File: src/rtl/hazard_ctrl.sv
// Pipeline hazard controller: load-use stall, taken-branch flush, operand
// forwarding, terminator drain/halt sequencing and stall/flush counters.
//
//   state | meaning
//   ------+-----------------------------------------------------------
//   RUN   | normal operation; load-use stalls and branch flushes apply
//   DRAIN | terminator seen; fetch frozen while four bubbles drain EX..WB
//   HALT  | pipeline empty; everything frozen until RESET
module hazard_ctrl (
  input  logic        CLOCK,
  input  logic        RESET,
  input  logic [31:0] instrD,
  input  logic [4:0]  RsE,
  input  logic [4:0]  RtE,
  input  logic        MemtoRegE,
  input  logic        MemWriteE,
  input  logic        RegWriteE,
  input  logic [4:0]  WriteRegM,
  input  logic [4:0]  WriteRegW,
  input  logic        RegWriteM,
  input  logic        RegWriteW,
  input  logic        BranchTakenE,
  input  logic        terminatorD,
  output logic        stallF,
  output logic        stallD,
  output logic        RFflush,
  output logic        IFflush,
  output logic [1:0]  ForwardAE,
  output logic [1:0]  ForwardBE,
  output logic        halted,
  output logic [15:0] stall_cnt,
  output logic [15:0] flush_cnt
);

  typedef enum logic [1:0] {
    RUN   = 2'd0,
    DRAIN = 2'd1,
    HALT  = 2'd2
  } state_t;

  localparam logic [2:0]  DRAIN_LOAD = 3'd4;
  localparam logic [15:0] CNT_MAX    = 16'hFFFF;

  state_t     state;
  state_t     state_eff;
  logic [2:0] drain_cnt;
  logic       is_load;
  logic       load_use;
  logic       branch_flush;
  logic       lu_stall;
  logic       unused_instr_bits;

  // Only the rs/rt fields of the decode instruction matter for hazards.
  assign unused_instr_bits = ^{instrD[31:26], instrD[15:0]};

  // While RESET is high the outputs already behave as in RUN.
  always_comb begin
    state_eff = state;
    if (RESET) state_eff = RUN;
  end

  assign is_load  = MemtoRegE & ~MemWriteE;
  assign load_use = is_load & RegWriteE & (RtE != 5'd0) &
                    ((RtE == instrD[25:21]) | (RtE == instrD[20:16]));

  // A taken branch squashes the dependent decode instruction, so it overrides load-use.
  assign branch_flush = (state_eff == RUN) & BranchTakenE;
  assign lu_stall     = (state_eff == RUN) & ~BranchTakenE & load_use;

  // Stall / flush / halt outputs decoded from the effective state.
  always_comb begin
    stallF  = 1'b0;
    stallD  = 1'b0;
    RFflush = 1'b0;
    IFflush = 1'b0;
    halted  = 1'b0;
    case (state_eff)
      RUN: begin
        if (branch_flush) begin
          IFflush = 1'b1;
          RFflush = 1'b1;
        end else if (lu_stall) begin
          stallF  = 1'b1;
          RFflush = 1'b1;
        end
      end
      DRAIN: begin
        stallF  = 1'b1;
        RFflush = 1'b1;
      end
      HALT: begin
        stallF = 1'b1;
        stallD = 1'b1;
        halted = 1'b1;
      end
      default: begin
        stallF = 1'b0;
      end
    endcase
  end

  // Forwarding: MEM result beats WB result; $0 is never forwarded.
  always_comb begin
    ForwardAE = 2'b00;
    if (RegWriteM && (WriteRegM != 5'd0) && (WriteRegM == RsE))
      ForwardAE = 2'b10;
    else if (RegWriteW && (WriteRegW != 5'd0) && (WriteRegW == RsE))
      ForwardAE = 2'b01;
  end

  // Same selection for the second EX operand.
  always_comb begin
    ForwardBE = 2'b00;
    if (RegWriteM && (WriteRegM != 5'd0) && (WriteRegM == RtE))
      ForwardBE = 2'b10;
    else if (RegWriteW && (WriteRegW != 5'd0) && (WriteRegW == RtE))
      ForwardBE = 2'b01;
  end

  // Sequencer: terminator enters DRAIN, drain counter walks 4..1, then HALT.
  always_ff @(posedge CLOCK) begin
    if (RESET) begin
      state     <= RUN;
      drain_cnt <= 3'd0;
    end else begin
      case (state)
        RUN: begin
          if (terminatorD && !BranchTakenE) begin
            state     <= DRAIN;
            drain_cnt <= DRAIN_LOAD;
          end
        end
        DRAIN: begin
          if (drain_cnt == 3'd1) begin
            state     <= HALT;
            drain_cnt <= 3'd0;
          end else begin
            drain_cnt <= drain_cnt - 3'd1;
          end
        end
        HALT: begin
          state <= HALT;
        end
        default: begin
          state     <= RUN;
          drain_cnt <= 3'd0;
        end
      endcase
    end
  end

  // Saturating count of load-use stall cycles.
  always_ff @(posedge CLOCK) begin
    if (RESET)
      stall_cnt <= 16'd0;
    else if (lu_stall && (stall_cnt != CNT_MAX))
      stall_cnt <= stall_cnt + 16'd1;
  end

  // Saturating count of taken-branch flushes.
  always_ff @(posedge CLOCK) begin
    if (RESET)
      flush_cnt <= 16'd0;
    else if (branch_flush && (flush_cnt != CNT_MAX))
      flush_cnt <= flush_cnt + 16'd1;
  end

endmodule

File: config.mk
export PLATFORM = ihp-sg13g2
export DESIGN_NAME = hazard_ctrl
export DESIGN_NICKNAME = d
export VERILOG_FILES = /design/src/rtl/hazard_ctrl.sv
export SDC_FILE = /design/constraint.sdc
export NUM_CORES = 1
export LEC_CHECK = 0
export ABC_CLOCK_PERIOD_IN_PS = 1200
export BUFFER_PORTS_ARGS = -buffer_cell sg13g2_buf_2
export CORE_MARGIN = 17
export CORE_UTILIZATION = 42
export DETAILED_ROUTE_END_ITERATION = 7
export HOLD_SLACK_MARGIN = 0.12
export MAX_ROUTING_LAYER = Metal4
export PLACE_DENSITY = 0.71
export SYNTH_ARGS = -nofsm -noshare
export SYNTH_HDL_FRONTEND = slang
export SYNTH_SLANG_ARGS = --single-unit
File: constraint.sdc
create_clock -name CLOCK -period 1.2 [get_ports CLOCK]
set_clock_uncertainty 0.15 [all_clocks]
set_input_delay 0.06 -clock CLOCK [delete_from_list [all_inputs] [get_ports CLOCK]]
set_output_delay 0.06 -clock CLOCK [all_outputs]
set_load 0.02 [all_outputs]
File: ihp-sg13g2_excerpts/config.mk
# Some lines of ihp-sg13g2/config.mk
# The design's config.mk overrides what is set with ?=.
export DONT_USE_CELLS += \
sg13g2_lgcp_1 \
sg13g2_sighold \
sg13g2_slgcp_1 \
sg13g2_dfrbp_2
export MIN_ROUTING_LAYER    ?= Metal2
export MAX_ROUTING_LAYER    ?= Metal5
File: ihp-sg13g2_excerpts/tech.lef
# Some lines of ihp-sg13g2/lef/sg13g2_tech.lef
LAYER Metal1
  TYPE ROUTING ;
  DIRECTION HORIZONTAL ;
  PITCH 0.42 ;
  WIDTH 0.16 ;
END Metal1
LAYER Metal2
  TYPE ROUTING ;
  DIRECTION VERTICAL ;
  PITCH 0.48 ;
  WIDTH 0.20 ;
END Metal2
LAYER Metal3
  TYPE ROUTING ;
  DIRECTION HORIZONTAL ;
  PITCH 0.42 ;
  WIDTH 0.20 ;
END Metal3
LAYER Metal4
  TYPE ROUTING ;
  DIRECTION VERTICAL ;
  PITCH 0.48 ;
  WIDTH 0.20 ;
END Metal4
LAYER Metal5
  TYPE ROUTING ;
  DIRECTION HORIZONTAL ;
  PITCH 0.42 ;
  WIDTH 0.20 ;
END Metal5
# Some lines of ihp-sg13g2/lef/sg13g2_stdcell.lef
SITE CoreSite
  CLASS CORE ;
  SIZE 0.48 BY 3.78 ;
END CoreSite
File: ihp-sg13g2_excerpts/setRC.tcl
# Some lines of ihp-sg13g2/setRC.tcl
# Resistance in kohm and capacitance in pF, per um of wire. Final timing uses extracted values instead.
set_layer_rc -layer Metal2 -resistance 2.53519E-03 -capacitance 1.69121E-04
set_layer_rc -layer Metal3 -resistance 1.54329E-03 -capacitance 1.82832E-04
set_layer_rc -layer Metal4 -resistance 6.31424E-04 -capacitance 1.66454E-04
set_layer_rc -layer Metal5 -resistance 6.84051E-04 -capacitance 8.57431E-05
set_wire_rc -signal -resistance 2.07259E-03 -capacitance 1.73072E-04
set_wire_rc -clock -resistance 2.48603E-03 -capacitance 1.44812E-04
File: ihp-sg13g2_excerpts/cells.lib
/* An excerpt, not the whole library; the values are those that the flow read. It holds, for a
   selection of cell families, the type with the most instances after synthesis of run 1. Some cells
   of the worst setup path after layout of run 1 are included. Some of that path's arcs have their
   delay table, in full. Further tables are examples, with their first few index points only. Other
   cells, attributes and tables are omitted. */
/* ihp-sg13g2/lib/sg13g2_stdcell_typ_1p20V_25C.lib */
library (sg13g2_stdcell_typ_1p20V_25C) {
  delay_model : table_lookup;
  capacitive_load_unit (1,pf);
  leakage_power_unit : "1pW";
  time_unit : "1ns";
  voltage_unit : "1V";
  nom_temperature : 25;
  nom_voltage : 1.2;
  operating_conditions (sg13g2_stdcell_typ_1p20V_25C) {
    process : 1;
    temperature : 25;
    voltage : 1.2;
  }
  power_lut_template (POWER_7x7ds1) {
    variable_1 : input_transition_time;
    variable_2 : total_output_net_capacitance;
  }
  lu_table_template (TIMING_DELAY_7x7ds1) {
    variable_1 : input_net_transition;
    variable_2 : total_output_net_capacitance;
  }
  power_lut_template (passive_POWER_7x1ds1) {
    variable_1 : input_transition_time;
  }
  cell (sg13g2_dfrbpq_1) {
    area : 48.9888;
    cell_leakage_power : 510.516;
    pin (Q) {
      direction : "output";
      function : "IQ";
      timing () {
        related_pin : "CLK";
        timing_sense : non_unate;
        timing_type : rising_edge;
        cell_fall (TIMING_DELAY_7x7ds1) {
          index_1 ("0.0186, 0.0966, 0.174, 0.3294, 0.6408, 1.263, 2.5074");
          index_2 ("0.001, 0.0234, 0.039, 0.0648, 0.108, 0.18, 0.3");
          values ( \
            "0.154285, 0.209118, 0.243731, 0.300859, 0.396453, 0.555453, 0.820278", \
            "0.191894, 0.246853, 0.281603, 0.338701, 0.434144, 0.593605, 0.857955", \
            "0.217177, 0.272107, 0.306819, 0.363899, 0.459339, 0.618299, 0.883161", \
            "0.253708, 0.308658, 0.343414, 0.400468, 0.495945, 0.654813, 0.919667", \
            "0.304544, 0.359502, 0.394272, 0.451322, 0.546755, 0.705678, 0.97054", \
            "0.373717, 0.428682, 0.463415, 0.520528, 0.615938, 0.774976, 1.03977", \
            "0.460282, 0.51517, 0.549932, 0.607023, 0.702482, 0.861511, 1.12629" \
          );
        }
      }
    }
    pin (CLK) {
      direction : "input";
      capacitance : 0.00276968;
      internal_power () {
        rise_power (passive_POWER_7x1ds1) {
          index_1 ("0.0186, 0.0966");
          values ( \
            "0.0110468, 0.0106605" \
          );
        }
      }
    }
    pin (D) {
      direction : "input";
      capacitance : 0.00141962;
    }
    pin (RESET_B) {
      direction : "input";
      capacitance : 0.00508666;
    }
    ff (IQ,IQN) {
      clear : "RESET_B'";
      clocked_on : "CLK";
      next_state : "D";
    }
  }
  cell (sg13g2_nand2_2) {
    area : 10.8864;
    pin (Y) {
      direction : "output";
      function : "!(A*B)";
      timing () {
        related_pin : "B";
        timing_sense : negative_unate;
        timing_type : combinational;
        cell_rise (TIMING_DELAY_7x7ds1) {
          index_1 ("0.0186, 0.0966, 0.174, 0.3294, 0.6408, 1.263, 2.5074");
          index_2 ("0.001, 0.0468, 0.078, 0.1296, 0.216, 0.36, 0.6");
          values ( \
            "0.0246127, 0.0903247, 0.133784, 0.205462, 0.325464, 0.525477, 0.858124", \
            "0.0487727, 0.133504, 0.17829, 0.250165, 0.370137, 0.570481, 0.902809", \
            "0.0611994, 0.168046, 0.21761, 0.292105, 0.412426, 0.612261, 0.945095", \
            "0.0776601, 0.22231, 0.28416, 0.370306, 0.49817, 0.700453, 1.03333", \
            "0.0970966, 0.301209, 0.384331, 0.496352, 0.649772, 0.871069, 1.21215", \
            "0.117837, 0.402762, 0.52099, 0.672913, 0.87744, 1.15228, 1.53852", \
            "0.135257, 0.528177, 0.697817, 0.918504, 1.20165, 1.57283, 2.06489" \
          );
        }
      }
    }
    pin (A) {
      direction : "input";
      capacitance : 0.00559162;
    }
    pin (B) {
      direction : "input";
      capacitance : 0.00571313;
    }
  }
  cell (sg13g2_nor2_1) {
    area : 7.2576;
    cell_leakage_power : 82.9235;
    pin (Y) {
      direction : "output";
      function : "!(A+B)";
    }
    pin (A) {
      direction : "input";
      capacitance : 0.00304068;
    }
    pin (B) {
      direction : "input";
      capacitance : 0.00291906;
    }
  }
  cell (sg13g2_xor2_1) {
    area : 14.5152;
    cell_leakage_power : 184.817;
    pin (X) {
      direction : "output";
      function : "(A^B)";
      internal_power () {
        related_pin : "B";
        rise_power (POWER_7x7ds1) {
          index_1 ("0.0186, 0.0966, 0.174");
          index_2 ("0.001, 0.0234, 0.039");
          values ( \
            "0.00742155, 0.00698425, 0.00675817", \
            "0.00669373, 0.00663575, 0.00648968", \
            "0.00653117, 0.00655329, 0.00644609" \
          );
        }
      }
    }
    pin (A) {
      direction : "input";
      capacitance : 0.00574527;
    }
    pin (B) {
      direction : "input";
      capacitance : 0.00513561;
    }
  }
}
* Word-level counts from Yosys, hierarchy flattened *
Index checks and enable logic that the tools add are counted.

operators by class
  bitwise gates (word level) = 11
  reductions and logical operators = 18
  add/subtract/negate cells = 3
  mux-type cells = 19
  equality and inequality tests = 15

operators by type and width
  kind                                                                 count
  16-bit by 1-bit adder with 16-bit output (second input constant)     2
  16-bit != test (second input constant)                               2
  5-bit == test                                                        6
  5-bit nonzero test                                                   3
  2-bit 2-to-1 mux                                                     5
  1-bit logical AND                                                    9
  3-bit case mux with 3 select lines                                   1
  1-bit 2-to-1 mux                                                     8
  1-bit bitwise AND                                                    7
  3-bit 2-to-1 mux                                                     2
  2-bit case mux with 3 select lines                                   1
  2-bit by 1-bit == test with 1-bit output (second input constant)     2
  2-bit == test (second input constant)                                2
  2-bit zero test                                                      2
  2-bit != test (second input constant)                                2
  1-bit case mux with 2 select lines                                   2
  2-bit AND reduction                                                  2
  3-bit by 1-bit == test with 1-bit output (second input constant)     1
  1-bit NOT                                                            3
  3-bit by 1-bit subtractor with 3-bit output (second input constant)  1
  2-bit OR reduction                                                   1
  1-bit zero test                                                      1
  1-bit bitwise OR                                                     1

word-level totals
  bits of input ports = 61
  register bits = 37

* Depth between registers and ports, before layout *
Gate-level depths: netlist of run 1.

  word-level depth = 9
  mapped depth = 8

* Worst setup path before layout of run 1 *
OpenSTA, ideal clock, no wires.

  path type = register to register
  start point = register stall_cnt[1]
  end point = register stall_cnt[14]
  data arrival time = 1.113 ns
  period minus slack after synthesis = 1.401 ns
  data required time = 0.912 ns
  slack = -0.201 ns
  stages on the path, launching flop included = 6
  cell sequence = dfrbpq_1 nand4_1 or2_2 or2_2 or4_1 a221oi_1

between the ends
  word-level cells in the longest chain between the ends = 2
  elaborated cells on any way between the ends = 3
  classes of those cells = add/sub (1); eq/ne (1); reduce/logical (1)

ends and longest elaborated chain
  element                                                                           line  text
  from (decl)                                                                       31    output logic [15:0] stall_cnt,
  from (signal assigned)                                                            157   stall_cnt <= stall_cnt + 16'd1;
  branches (longest 2 deep; another with 16-bit by 1-bit adder with 16-bit output)  n/a

Parallel ways; which one is timed is not known.
A chain may end at the register's enable or synchronous reset.

* Worst setup path after layout of run 1 *
  start point = register state[0]
  end point = register stall_cnt[3]

between the ends
  word-level cells in the longest chain between the ends = 5

ends and longest elaborated chain
  element                          line  text
  from (decl)                      44    state_t state;
  from (signal assigned)           123   state <= RUN;
  from (signal assigned)           129   state <= DRAIN;
  from (signal assigned)           135   state <= HALT;
  2-bit 2-to-1 mux                 59    if (RESET) state_eff = RUN;
  2-bit zero test                  68    assign lu_stall = (state_eff == RUN) & ~BranchTakenE & load_use;
  1-bit bitwise AND (2 in series)  68
  1-bit logical AND                156   else if (lu_stall && (stall_cnt != CNT_MAX))

No other way between the ends.

* The excerpt's cells in the synthesized netlist of run 1 *
cells by type
  cell type                      count  total area (sq um)
  dfrbpq_1                       37     1812.6
  nor2_1                         34     246.8
  xor2_1                         24     348.4
  types not in the excerpt (29)  212    2284.2
  all cells                      307    4691.9

* Worst setup path after layout of run 1, arc by arc *
Loads are pin plus wire capacitance. Wire resistance can move a delay away from a plain table lookup.

start of the path
  path type = register to register
  clock arrival at the launching flip-flop = 0.2257 ns

arc by arc
  cell type  arc     edges       wire delay to the input (ns)  input transition (ns)  fanout  load capacitance (pF)  arc delay (ns)
  dfrbpq_1   CLK->Q  rise->fall  0.0000                        0.0412                 2       0.0066                 0.1790
  or2_1      A->X    fall->fall  0.0001                        0.0296                 2       0.0097                 0.1221
  nand2_2    B->Y    fall->rise  0.0001                        0.0462                 2       0.0077                 0.0438
  nand3_1    A->Y    rise->fall  0.0001                        0.0346                 2       0.0062                 0.0811
  buf_1      A->X    fall->fall  0.0000                        0.0766                 1       0.0046                 0.0860
  buf_1      A->X    fall->fall  0.0000                        0.0257                 2       0.0094                 0.0764
  buf_4      A->X    fall->fall  0.0001                        0.0380                 8       0.0444                 0.1018
  nor4_1     B->Y    fall->rise  0.0004                        0.0476                 1       0.0074                 0.1963
  mux2_1     S->X    rise->fall  0.0001                        0.1782                 1       0.0056                 0.2077

at the end point
  data arrival time = 1.3208 ns
  data required time = 1.1662 ns
  slack = -0.1547 ns

==> out/metrics.cfg, run 1 <==
[layout]
area_growth_pct = 44.78
drive_above_1_share = 0.2930
stdcell_area_um2 = 6793
nNetsFinal = 585
diodes = 0

[hold_path]
min_path_type = primary input to register
worstHoldStart = RESET
min_delay_path_depth = 5

[setup_path]
crit_fanout = 8
cp.arrival_ps = 1320
crit_slowest_cell = mux2_1
path_cells = or2_1 -> nand2_2 -> nand3_1 -> buf_1 -> buf_1 -> buf_4 -> nor4_1 -> mux2_1
start_kind = register
required_ps = 1170
cp_slowest_stage_delay_ps = 210
cp-startpoint = state[0]$_SDFFE_PP0P_
end_kind = register
r2r_start = state[0]$_SDFFE_PP0P_
crit_type = register to register
cp_common_cell = buf_1
reg2regPathDepth = 8

[detailed_routing]
highest_layer = Metal4
wl_per_cell_um = 20.42
metal3_length_um = 4475
dr.pass1.iters = 4
via_per_inst = 5.257
wl_metal2_um = 5976
drtIter0Drc = 183
dr_wl_metal4_um = 351
via_count = 2781
postRouteAntennaNets = 0
wirelength_um = 10800
drc = 0

[yosys]
synth_comb_area_leader = simple AND/OR/NAND/NOR gates
synth-xor-area-share = 0.1052
syn_inst = 307
yosys-mux-area-fraction = 0.05801
synth-seq-cells = 37
synth_warnings = 1
syn_area_per_cell_um2 = 15.28
synth_top_cell_area_share = 0.3863
yosys.area.top_type = dfrbpq_1
yosys.area_share.simple = 0.3117
synth_area_leaders = dfrbpq_1 (39%), xor2_1 (7.4%), mux2_1 (5.8%)
synth_compound_area_frac = 0.07770
syn_area_um2 = 4692
ys_types = 32
seq_area_frac_synth = 0.3863

[floorplanning]
ios = 102
die_area_um2 = 19510
row_count = 27
initial_core_util = 0.4373
tap_cells = 0
fp.dieW_um = 139.7
fp.dieH_um = 139.7
core-area_um2 = 10730

[global_routing]
overflow = 0
grt_max_degree = 9
grt_pass1_vias = 2873
grt_pass1_wl_um = 17500
gr-usage-all-layers = 0.1083
antenna_found_initial = 0

[sta]
clock.fmax_ghz = 0.7382
period_needed_ps = 1355
slew_viol_final = 0
tightest_slew_ps = 198.3
rsz0062_at_grt = yes
drv_fanout = 0
setup_viol = 33
fin_crit_sh = 1.129
hold_violations = 0
setup_ws_ps = -154.7
slew_headroom = 0.9209

[flow_run]
max-cap-violations = 0

[clock_tree]
clk_latency_ps = 230
cts_tree = built
clkSlewWorstSetupHoldPaths_ps = 50
h-tree-depth = 3
cts_buffer_depth = 2
cts_buffers = 9
cts_root_buffer = buf_4
cts_sinks = 37

[place]
port_buffers = 79
gp_congestion = 0.7506
dp_hpwl_um = 8446
dpl_cell_area_um2 = 6162

[pwr]
leakagePower_nw = 277.2
power_w = 0.002649
p_clk_frac = 0.237
power_frac_comb = 0.121
p_int_w = 0.002164
pwr-share-seq = 0.642
powerDensity_nw_per_um2 = 390.0
ir_drop_mv = 6.048
p_sw_frac = 0.1828
switching_power_w = 0.0004843

[outcome]
violations = negative setup slack
outcome = complete, but fails checks

worst max-delay path, delay by kind of cell (launching register included):
family	cells	cell delay (ps)
DFF	1	180
muxes	1	210
buffers and inverters	3	270
and+or+nand+nor	4	440
power groups by stage:
| stage | Combinational [W] | Sequential [W] | Clock (W) |
|---|---|---|---|
| after detailed placement | 0.000287 | 0.00172 | 0 |
| after global routing | 0.000356 | 0.00170 | 0.000713 |
| final | 0.000320 | 0.00170 | 0.000627 |
| after CTS | 0.000303 | 0.00170 | 0.000655 |
| after global placement | 0.000278 | 0.00172 | 0 |
| after floorplan | 0.000166 | 0.00173 | 0 |
metrics by stage:
stage | hold WS, ps | std cells | setup TNS [ps] | util | setup WS, ps
after floorplan | 76.32 | 343 | -1933 | - | -123.2
after global placement | 153.8 | 485 | -1175 | 0.5743 | -87.34
after detailed placement | 159.5 | 485 | -1431 | 0.5743 | -100.9
after CTS | 121.7 | 523 | -1936 | 0.6210 | -132.9
after global routing | 146.0 | 529 | -6202 | 0.6332 | -236.4
final | 120.4 | 529 | -3709 | 0.6332 | -154.7
sequential cells by signal, indices dropped and copies added, names as in the netlist:
signal,flops
flush_cnt,16
drain_cnt,3
state,2
stall_cnt,16
synthesized netlist by cell type (all sizes together):
| master | number |
|---|---|
| a21o | 1 |
| a21oi | 17 |
| a221oi | 2 |
| a22oi | 3 |
| and4 | 6 |
| buf | 14 |
| dfrbpq | 37 |
| dlygate4sd2 | 1 |
| inv | 16 |
| mux2 | 15 |
| nand2 | 13 |
| nand2b | 3 |
| nand3 | 18 |
| nand3b | 1 |
| nand4 | 9 |
| nor2 | 34 |
| nor2b | 17 |
| nor3 | 14 |
| nor4 | 15 |
| o21ai | 15 |
| or2 | 6 |
| or3 | 7 |
| or4 | 8 |
| tiehi | 1 |
| xnor2 | 10 |
| xor2 | 24 |
layout make-up:
class	count	area, µm²
clock buffers	13	159.7
flip-flops and latches	37	1840
clock inverters	3	16.33
fillers	590	3935
repair buffers	185	1664
tie cells	37	268.5
multi-input cells	238	2752
inverters	16	92.53
logic make-up after synthesis:
family                 after synthesis
AND/OR/NAND/NOR                    151
AO/OA/AOI/OAI                       38
flip-flops                          37
XOR/XNOR                            34
buffers and inverters               31
multiplexers                        15
other                                1
placed cells by master, fill, tap and decap left out, drive strengths merged, types with 14 or more instances in the layout:
master / netlist / routed
a21oi: 17 / 17
nor2b: 17 / 17
xor2: 24 / 24
dfrbpq: 37 / 37
tiehi: 1 / 37
buf: 14 / 192
nor4: 15 / 15
nor3: 14 / 14
o21ai: 15 / 15
inv: 16 / 19
nand3: 18 / 18
nor2: 34 / 34
mux2: 15 / 15
metal layers:
layer | vias up | track usage
Metal1 | 1513 | -
Metal2 | 1200 | 0.2096
Metal3 | 68 | 0.1112
Metal4 | 0 | 0.003342
Metal5 | - | -
repair_timing:
item | 4_1_cts | 5_1_grt
hold buffers | 6 | 1
endpoints found under the hold margin | 7 | 2
pin swaps | 17 | 23
endpoints found under the setup margin | 31 | 40
setup buffers | 16 | 11
resized for setup | 19 | 17
final timing paths:
path	to	slack, ps
hold reg to reg	stall_cnt[15]$_SDFFE_PP0P_	210
hold / removal	flush_cnt[13]$_SDFFE_PP0P_	120
setup / recovery	stall_cnt[3]$_SDFFE_PP0P_	-150
setup reg to reg	stall_cnt[3]$_SDFFE_PP0P_	-150
No activity file was read; power rests on OpenSTA's default activity.
==> inputs of run 2 (changes only) <==
- ABC_AREA: unset -> 1
- BUFFER_PORTS_ARGS: -buffer_cell sg13g2_buf_2 -> -buffer_cell sg13g2_buf_4
- PLACE_DENSITY: 0.71 -> 0.72
==> run 2 against run 1 <==
Compared with the run above: the run still ends with negative setup slack unresolved; sequential share of layout area down 1.1 points; utilization up 8.1 points; critical endpoint is now stall_cnt[0]$_SDFFE_PP0P_; count of clock-buffer cells in the layout unchanged; clock power decreased by 1%; hold slack got worse by 9.2 ps; via count down 5.7%; worst setup slack got worse by 340 ps; power is 1.9% higher; final area rose by 3.6%; synthesized cell count is 0.98% higher.
==> out/metrics.cfg, run 2 <==
[setup_path]
crit_type = register to register
cp.arrival_ps = 1640  ; +320 ps
required_ps = 1140  ; -30 ps
crit_fanout = 4  ; -4
end_kind = register
start_kind = register

[clock_tree]
cts_buffers = 9  ; unchanged
clkSlewWorstSetupHoldPaths_ps = 40  ; about the same
clk_latency_ps = 220  ; about the same
h-tree-depth = 3  ; unchanged
cts_root_buffer = buf_4
cts_sinks = 37  ; unchanged
cts_buffer_depth = 2  ; unchanged
cts_tree = built

[pwr]
p_sw_frac = 0.1793  ; -0.003480
switching_power_w = 0.0004839  ; about the same
powerDensity_nw_per_um2 = 383.4  ; -1.7%
leakagePower_nw = 228.0  ; -18%
p_clk_frac = 0.229  ; -0.008
power_w = 0.002698  ; +1.9%
ir_drop_mv = 6.954  ; +15%
p_int_w = 0.002214  ; +2.3%
power_frac_comb = 0.138  ; +0.017
pwr-share-seq = 0.633  ; -0.009

[floorplanning]
die_area_um2 = 18240  ; -6.5%
fp.dieW_um = 135.1  ; -3.3%
fp.dieH_um = 135.1  ; -3.3%
core-area_um2 = 9859  ; -8.1%
initial_core_util = 0.4350  ; -0.002303
ios = 102  ; unchanged
tap_cells = 0  ; unchanged
row_count = 26  ; -3.7%

[place]
place_ws_ps = -482.6  ; -381.7 ps
gp_congestion = 0.7099  ; -5.4%
dpl_cell_area_um2 = 6158  ; about the same
dp_hpwl_um = 7897  ; -6.5%
port_buffers = 79  ; unchanged

[global_routing]
grt_max_degree = 9  ; unchanged
grt_pass1_vias = 2836  ; -1.3%
metal2_usage = 0.2227  ; +0.01306
use_metal3 = 0.1168  ; +0.005614
overflow = 0  ; unchanged
grt_busiest_layer = Metal2
grt_pass1_wl_um = 17150  ; -2.0%
grt_use_metal4 = 0  ; -0.003342
gr-usage-all-layers = 0.1135  ; +0.005144
antenna_found_initial = 0  ; unchanged

[outcome]
violations = negative setup slack
outcome = complete, but fails checks

[detailed_routing]
via_per_inst = 4.839  ; -7.9%
wirelength_um = 10510  ; -2.7%
via_count = 2623  ; -5.7%
drtIter0Drc = 181  ; -1.1%
postRouteAntennaNets = 0  ; unchanged
dr.pass1.iters = 4  ; unchanged
wl_per_cell_um = 19.39  ; -5.1%
drc = 0  ; unchanged

[flow_run]
max-cap-violations = 0  ; unchanged

[yosys]
syn_inst = 310  ; +0.98%
synth-seq-cells = 37  ; unchanged
syn_area_per_cell_um2 = 13.84  ; -9.5%
synth-main-ff-cell = dfrbpq_1
seq_area_frac_synth = 0.4226  ; +0.03628
netlist_top_cells_count = nand2_1 (49), nor2_1 (42), dfrbpq_1 (37), inv_1 (36), a21oi_1 (28)
ys_types = 28  ; -13%
syn_area_um2 = 4289  ; -8.6%
synth_warnings = 1  ; unchanged
yosys.area.top_type = dfrbpq_1
yosysMostFrequentCell = nand2_1
synth_area_leaders = dfrbpq_1 (42%), nand2_1 (8.3%), nor2_1 (7.1%)
synth_top_cell_area_share = 0.4226  ; +0.03628

[layout]
n_fill_cell = 483  ; -18%
stdcell_area_um2 = 7038  ; +3.6%
multi_input_area_um2 = 2440  ; -11%
mostFrequentLayoutCells = buf_1 (92), buf_4 (87), tiehi (37), inv_1 (35), dfrbpq_1 (29)
nNetsFinal = 598  ; +2.2%
final_common_cell = buf_1
area_growth_pct = 64.09
top_regs = flush_cnt x16, stall_cnt x16, drain_cnt x3
drive_above_1_share = 0.3598  ; +0.06677
regArea_um2 = 1827  ; -0.69%
diodes = 0  ; unchanged

[sta]
setup_ws_ps = -493.9  ; -339.2 ps
drv_fanout = 0  ; unchanged
hold_violations = 0  ; unchanged
slew_headroom = 0.8987  ; -0.02221
rsz0062_at_grt = yes
fin_crit_sh = 1.412  ; +0.2827
tightest_slew_ps = 253.9  ; +55.68 ps
period_needed_ps = 1694  ; +339.2 ps
fin_tns_setup_ps = -13250  ; -9543 ps
setup_viol = 34  ; +3.0%
clock.fmax_ghz = 0.5904  ; -20%
slew_viol_final = 0  ; unchanged

[hold_path]
min_path_type = primary input to register

[run 2: cell types whose count changed after synthesis, moves of 8 or more]
cell     before  now
a21oi_1      17   28
inv_1        16   36
xor2_1       24   14
xnor2_1      10   18
nor2_1       34   42
mux2_1       15    0
nand2_1      13   49
[run 2: layer usage]
metal	share of wire	wire length (µm)
Metal2	0.60	6280
Metal3	0.38	3995
Metal4	0.022	233
Metal5	0	0
[run 2: final timing paths]
path | depth (start not counted) | end | start | slack [ps]
setup / recovery | 13 | stall_cnt[0]$_SDFFE_PP0P_ | stall_cnt[1]$_SDFFE_PP0P_ | -490
hold / removal | 7 | state[0]$_SDFFE_PP0P_ | BranchTakenE | 110
setup reg to reg | 13 | stall_cnt[0]$_SDFFE_PP0P_ | stall_cnt[1]$_SDFFE_PP0P_ | -490
hold reg to reg | 1 | drain_cnt[0]$_SDFFE_PP0P_ | drain_cnt[0]$_SDFFE_PP0P_ | 150
[run 2: power groups by stage]
stage	Combinational [W]	Sequential (W)	Clock [W]
4_1_cts	0.000370	0.00171	0.000632
5_1_grt	0.000409	0.00171	0.000685
6_report	0.000372	0.00171	0.000619
3_3_place_gp	0.000319	0.00173	0
2_1_floorplan	0.000157	0.00173	0
3_5_place_dp	0.000325	0.00173	0
[run 2: metrics by stage]
| step | hold slack (ps) | util | std cells |
|---|---|---|---|
| floorplan | 91.90 | - | 346 |
| global placement | 128.3 | 0.6246 | 483 |
| detailed placement | 131.9 | 0.6246 | 483 |
| CTS | 112.2 | 0.6999 | 551 |
| global route | 129.3 | 0.7138 | 542 |
| finish | 111.2 | 0.7138 | 542 |
[run 2: what timing repair did]
action | in CTS | in global routing
setup buffers | 50 | 8
hold endpoints to repair | 6 | 0
resized for setup | 36 | 42
pin swaps | 18 | 16
setup endpoints to repair | 35 | 37
hold buffers | 3 | 0
[run 2: layout make-up]
class,instances,share of cell area
multi-input cells,227,0.3467
repair buffers,188,0.3006
flip-flops and latches,37,0.2596
tie cells,37,0.03815
inverters,37,0.02990
clock buffers,13,0.02269
clock inverters,3,0.002320
[run 2: kinds of logic after synthesis]
| kind of cell | after synthesis | share of synthesized area |
|---|---|---|
| simple gates | 154 | 0.3046 |
| buf+inv | 45 | 0.07445 |
| xor+xnor | 32 | 0.1083 |
| flops | 37 | 0.4226 |
| other cells | 1 | 0.001692 |
| compound gates | 41 | 0.08839 |
[run 2: critical path, cell delays in order, from the launching register on]
cell	delay, ps
dfrbpq_2	190
nand2_2	60
nor3_2	100
nand4_1	100
buf_2	110
nor3_2	90
nand3_1	140
nor3_2	110
nand3_1	110
buf_2	120
nand2_2	70
buf_2	110
nand2_2	40
a21oi_1	60
==> inputs of run 3 (changes only) <==
- ABC_AREA: 1 -> unset
- PLACE_DENSITY: 0.72 -> 0.71
- SETUP_SLACK_MARGIN: unset -> 0.1
==> run 3 against run 2 <==
Compared with the run above: the flow still finishes with violations (negative setup slack); critical endpoint is now stall_cnt[9]$_SDFFE_PP0P_; sequential cell count stayed put; fmax is 28% higher; via count rose by 6.2%; sequential power barely moved; final area increased by 5.3%; sequential share of layout area is 1.2 points lower; power grew 0.75%; wire length rose by 7.8%; highest routed layer unchanged; first-iteration DRC count decreased by 36%; largest power group unchanged; final cell count is 2.8% lower.
==> out/metrics.cfg, run 3 (synthesized netlist as in run 1, its figures left out) <==
[sta]
fin_tns_setup_ps = -2313  ; +10940 ps
fin_crit_sh = 1.103  ; -0.3082
tightest_slew_ps = 246.2  ; -7.761 ps
setup_viol = 31  ; -8.8%
setup_ws_ps = -124.0  ; +369.8 ps
drv_fanout = 0  ; unchanged
slew_viol_final = 0  ; unchanged
rsz0062_at_grt = yes
clock.fmax_ghz = 0.7553  ; +28%
hold_violations = 0  ; unchanged
period_needed_ps = 1324  ; -369.8 ps
slew_headroom = 0.9018  ; +0.003096

[clock_tree]
clkSlewWorstSetupHoldPaths_ps = 40  ; about the same
cts_sinks = 37  ; unchanged
cts_tree = built
cts_buffer_depth = 2  ; unchanged
cts_buffers = 9  ; unchanged
h-tree-depth = 3  ; unchanged
clk_latency_ps = 230  ; about the same
cts_root_buffer = buf_4

[setup_path]
crit_type = register to register
cp_slowest_stage_delay_ps = 210  ; +20 ps
required_ps = 1160  ; +20 ps
reg2regPathDepth = 7  ; -6
cp.arrival_ps = 1280  ; -360 ps
crit_end = stall_cnt[9]$_SDFFE_PP0P_
start_kind = register
cp-startpoint = state[0]$_SDFFE_PP0P_
crit_slowest_cell = mux2_1
r2r_slack_ps = -120  ; +370 ps
path_cells = or2_1 -> nand2_2 -> nand3_1 -> buf_1 -> buf_4 -> nor4_2 -> mux2_1
end_kind = register
r2r_start = state[0]$_SDFFE_PP0P_
crit_fanout = 4  ; unchanged
r2r_end = stall_cnt[9]$_SDFFE_PP0P_

[layout]
stdcell_area_um2 = 7410  ; +5.3%
multi_input_area_um2 = 2805  ; +15%
regArea_um2 = 1834  ; +0.40%
top_regs = flush_cnt x16, stall_cnt x16, drain_cnt x3
drive_above_1_share = 0.3036  ; -0.05617
nNetsFinal = 584  ; -2.3%
final_common_cell = buf_4
diodes = 0  ; unchanged
mostFrequentLayoutCells = buf_4 (85), buf_1 (76), tiehi (37), nor2_1 (31), dfrbpq_1 (25)
n_fill_cell = 509  ; +5.4%
area_growth_pct = 57.93

[floorplanning]
fp.dieW_um = 139.7  ; +3.4%
tap_cells = 0  ; unchanged
row_count = 27  ; +3.8%
core-area_um2 = 10730  ; +8.8%
die_area_um2 = 19510  ; +7.0%
initial_core_util = 0.4373  ; +0.002303
fp.dieH_um = 139.7  ; +3.4%
ios = 102  ; unchanged

[global_routing]
use_metal3 = 0.1188  ; +0.001978
grt_pass1_vias = 2942  ; +3.7%
overflow = 0  ; unchanged
gr-usage-all-layers = 0.1104  ; -0.003131
grt_busiest_layer = Metal2
metal2_usage = 0.2089  ; -0.01377
grt_max_degree = 9  ; unchanged
antenna_found_initial = 0  ; unchanged
grt_use_metal4 = 0.0007162  ; +0.0007162
grt_pass1_wl_um = 17620  ; +2.7%

[flow_run]
max-cap-violations = 0  ; unchanged

[pwr]
p_sw_frac = 0.1838  ; +0.004490
powerDensity_nw_per_um2 = 366.9  ; -4.3%
pwr-share-seq = 0.625  ; -0.008
p_clk_frac = 0.229  ; about the same
power_frac_comb = 0.145  ; +0.007
leakagePower_nw = 266.5  ; +17%
p_int_w = 0.002218  ; +0.19%
switching_power_w = 0.0004997  ; +3.3%
ir_drop_mv = 4.981  ; -28%
power_w = 0.002718  ; +0.75%

[place]
gp_congestion = 0.7742  ; +9.1%
port_buffers = 79  ; unchanged
dpl_cell_area_um2 = 6610  ; +7.3%
dp_hpwl_um = 8749  ; +11%

[detailed_routing]
dr.pass1.iters = 4  ; unchanged
postRouteAntennaNets = 0  ; unchanged
wl_per_cell_um = 21.49  ; +11%
drc = 0  ; unchanged
via_count = 2785  ; +6.2%
wirelength_um = 11330  ; +7.8%
via_per_inst = 5.285  ; +9.2%
drtIter0Drc = 115  ; -36%

[outcome]
outcome = complete, but fails checks
violations = negative setup slack

[hold_path]
min_path_type = primary input to register

-- run 3: cell count changes in the layout (fill, tap and decap cells not counted), sizes merged, moves of 7 or more --
cell	previous run	this run
nand2	52	13
inv	40	19
mux2	0	15
a21oi	28	17
xor2	14	24
nor2	43	34
xnor2	18	10
buf	199	192
nor4	8	15
or3	0	7
-- run 3: worst max-delay path, delay by kind of cell, from the launching register on --
family / cells / cell delay, ps
AND/OR/NAND/NOR: 4 / 430
buffers and inverters: 2 / 220
multiplexers: 1 / 210
flip-flops: 1 / 180
-- run 3: metal layers --
metal	share of wire	wire, µm
Metal2	0.57	6424
Metal5	0	0
Metal4	0.018	207
Metal3	0.41	4693
-- run 3: worst min-delay path by stage --
stage,from,endpoint,cells after the start
detailed placement,terminatorD,state[0]$_SDFFE_PP0P_,5
finish,RESET,flush_cnt[10]$_SDFFE_PP0P_,4
global route,MemtoRegE,stall_cnt[11]$_SDFFE_PP0P_,6
global placement,terminatorD,state[0]$_SDFFE_PP0P_,5
floorplan,terminatorD,state[0]$_SDFFE_PP0P_,4
CTS,RESET,flush_cnt[2]$_SDFFE_PP0P_,4
-- run 3: layout make-up --
class / instances / area share
repair buffers: 184 / 0.3024
flip-flops and latches: 37 / 0.2476
inverters: 16 / 0.01249
tie cells: 37 / 0.03624
clock inverters: 3 / 0.002204
multi-input cells: 238 / 0.3785
clock buffers: 12 / 0.02057
-- run 3: power by group through the flow --
stage               Clock (W)  Sequential, W  Combinational (W)
floorplan                   0        0.00173           0.000166
global placement            0        0.00172           0.000314
detailed placement          0        0.00172           0.000322
CTS                  0.000639        0.00170           0.000360
global route         0.000691        0.00170           0.000431
finish               0.000624        0.00170           0.000395
-- run 3: what timing repair did --
action                                  4_1_cts  5_1_grt
pin swaps                                    29       19
setup buffers                                12        6
endpoints found under the setup margin       38       41
endpoints found under the hold margin         6        0
hold buffers                                  4        0
gates resized for setup                      35       23
-- run 3: stage by stage --
| step | instances | worst slack (ps) | util | hold slack (ps) |
|---|---|---|---|---|
| floorplan | 343 | -123.2 | - | 76.32 |
| finish | 527 | -124.0 | 0.6907 | 140.2 |
| global route | 527 | -188.3 | 0.6907 | 163.5 |
| CTS | 521 | -95.37 | 0.6700 | 145.4 |
| detailed placement | 490 | -125.2 | 0.6161 | 158.3 |
| global placement | 490 | -108.6 | 0.6161 | 153.6 |
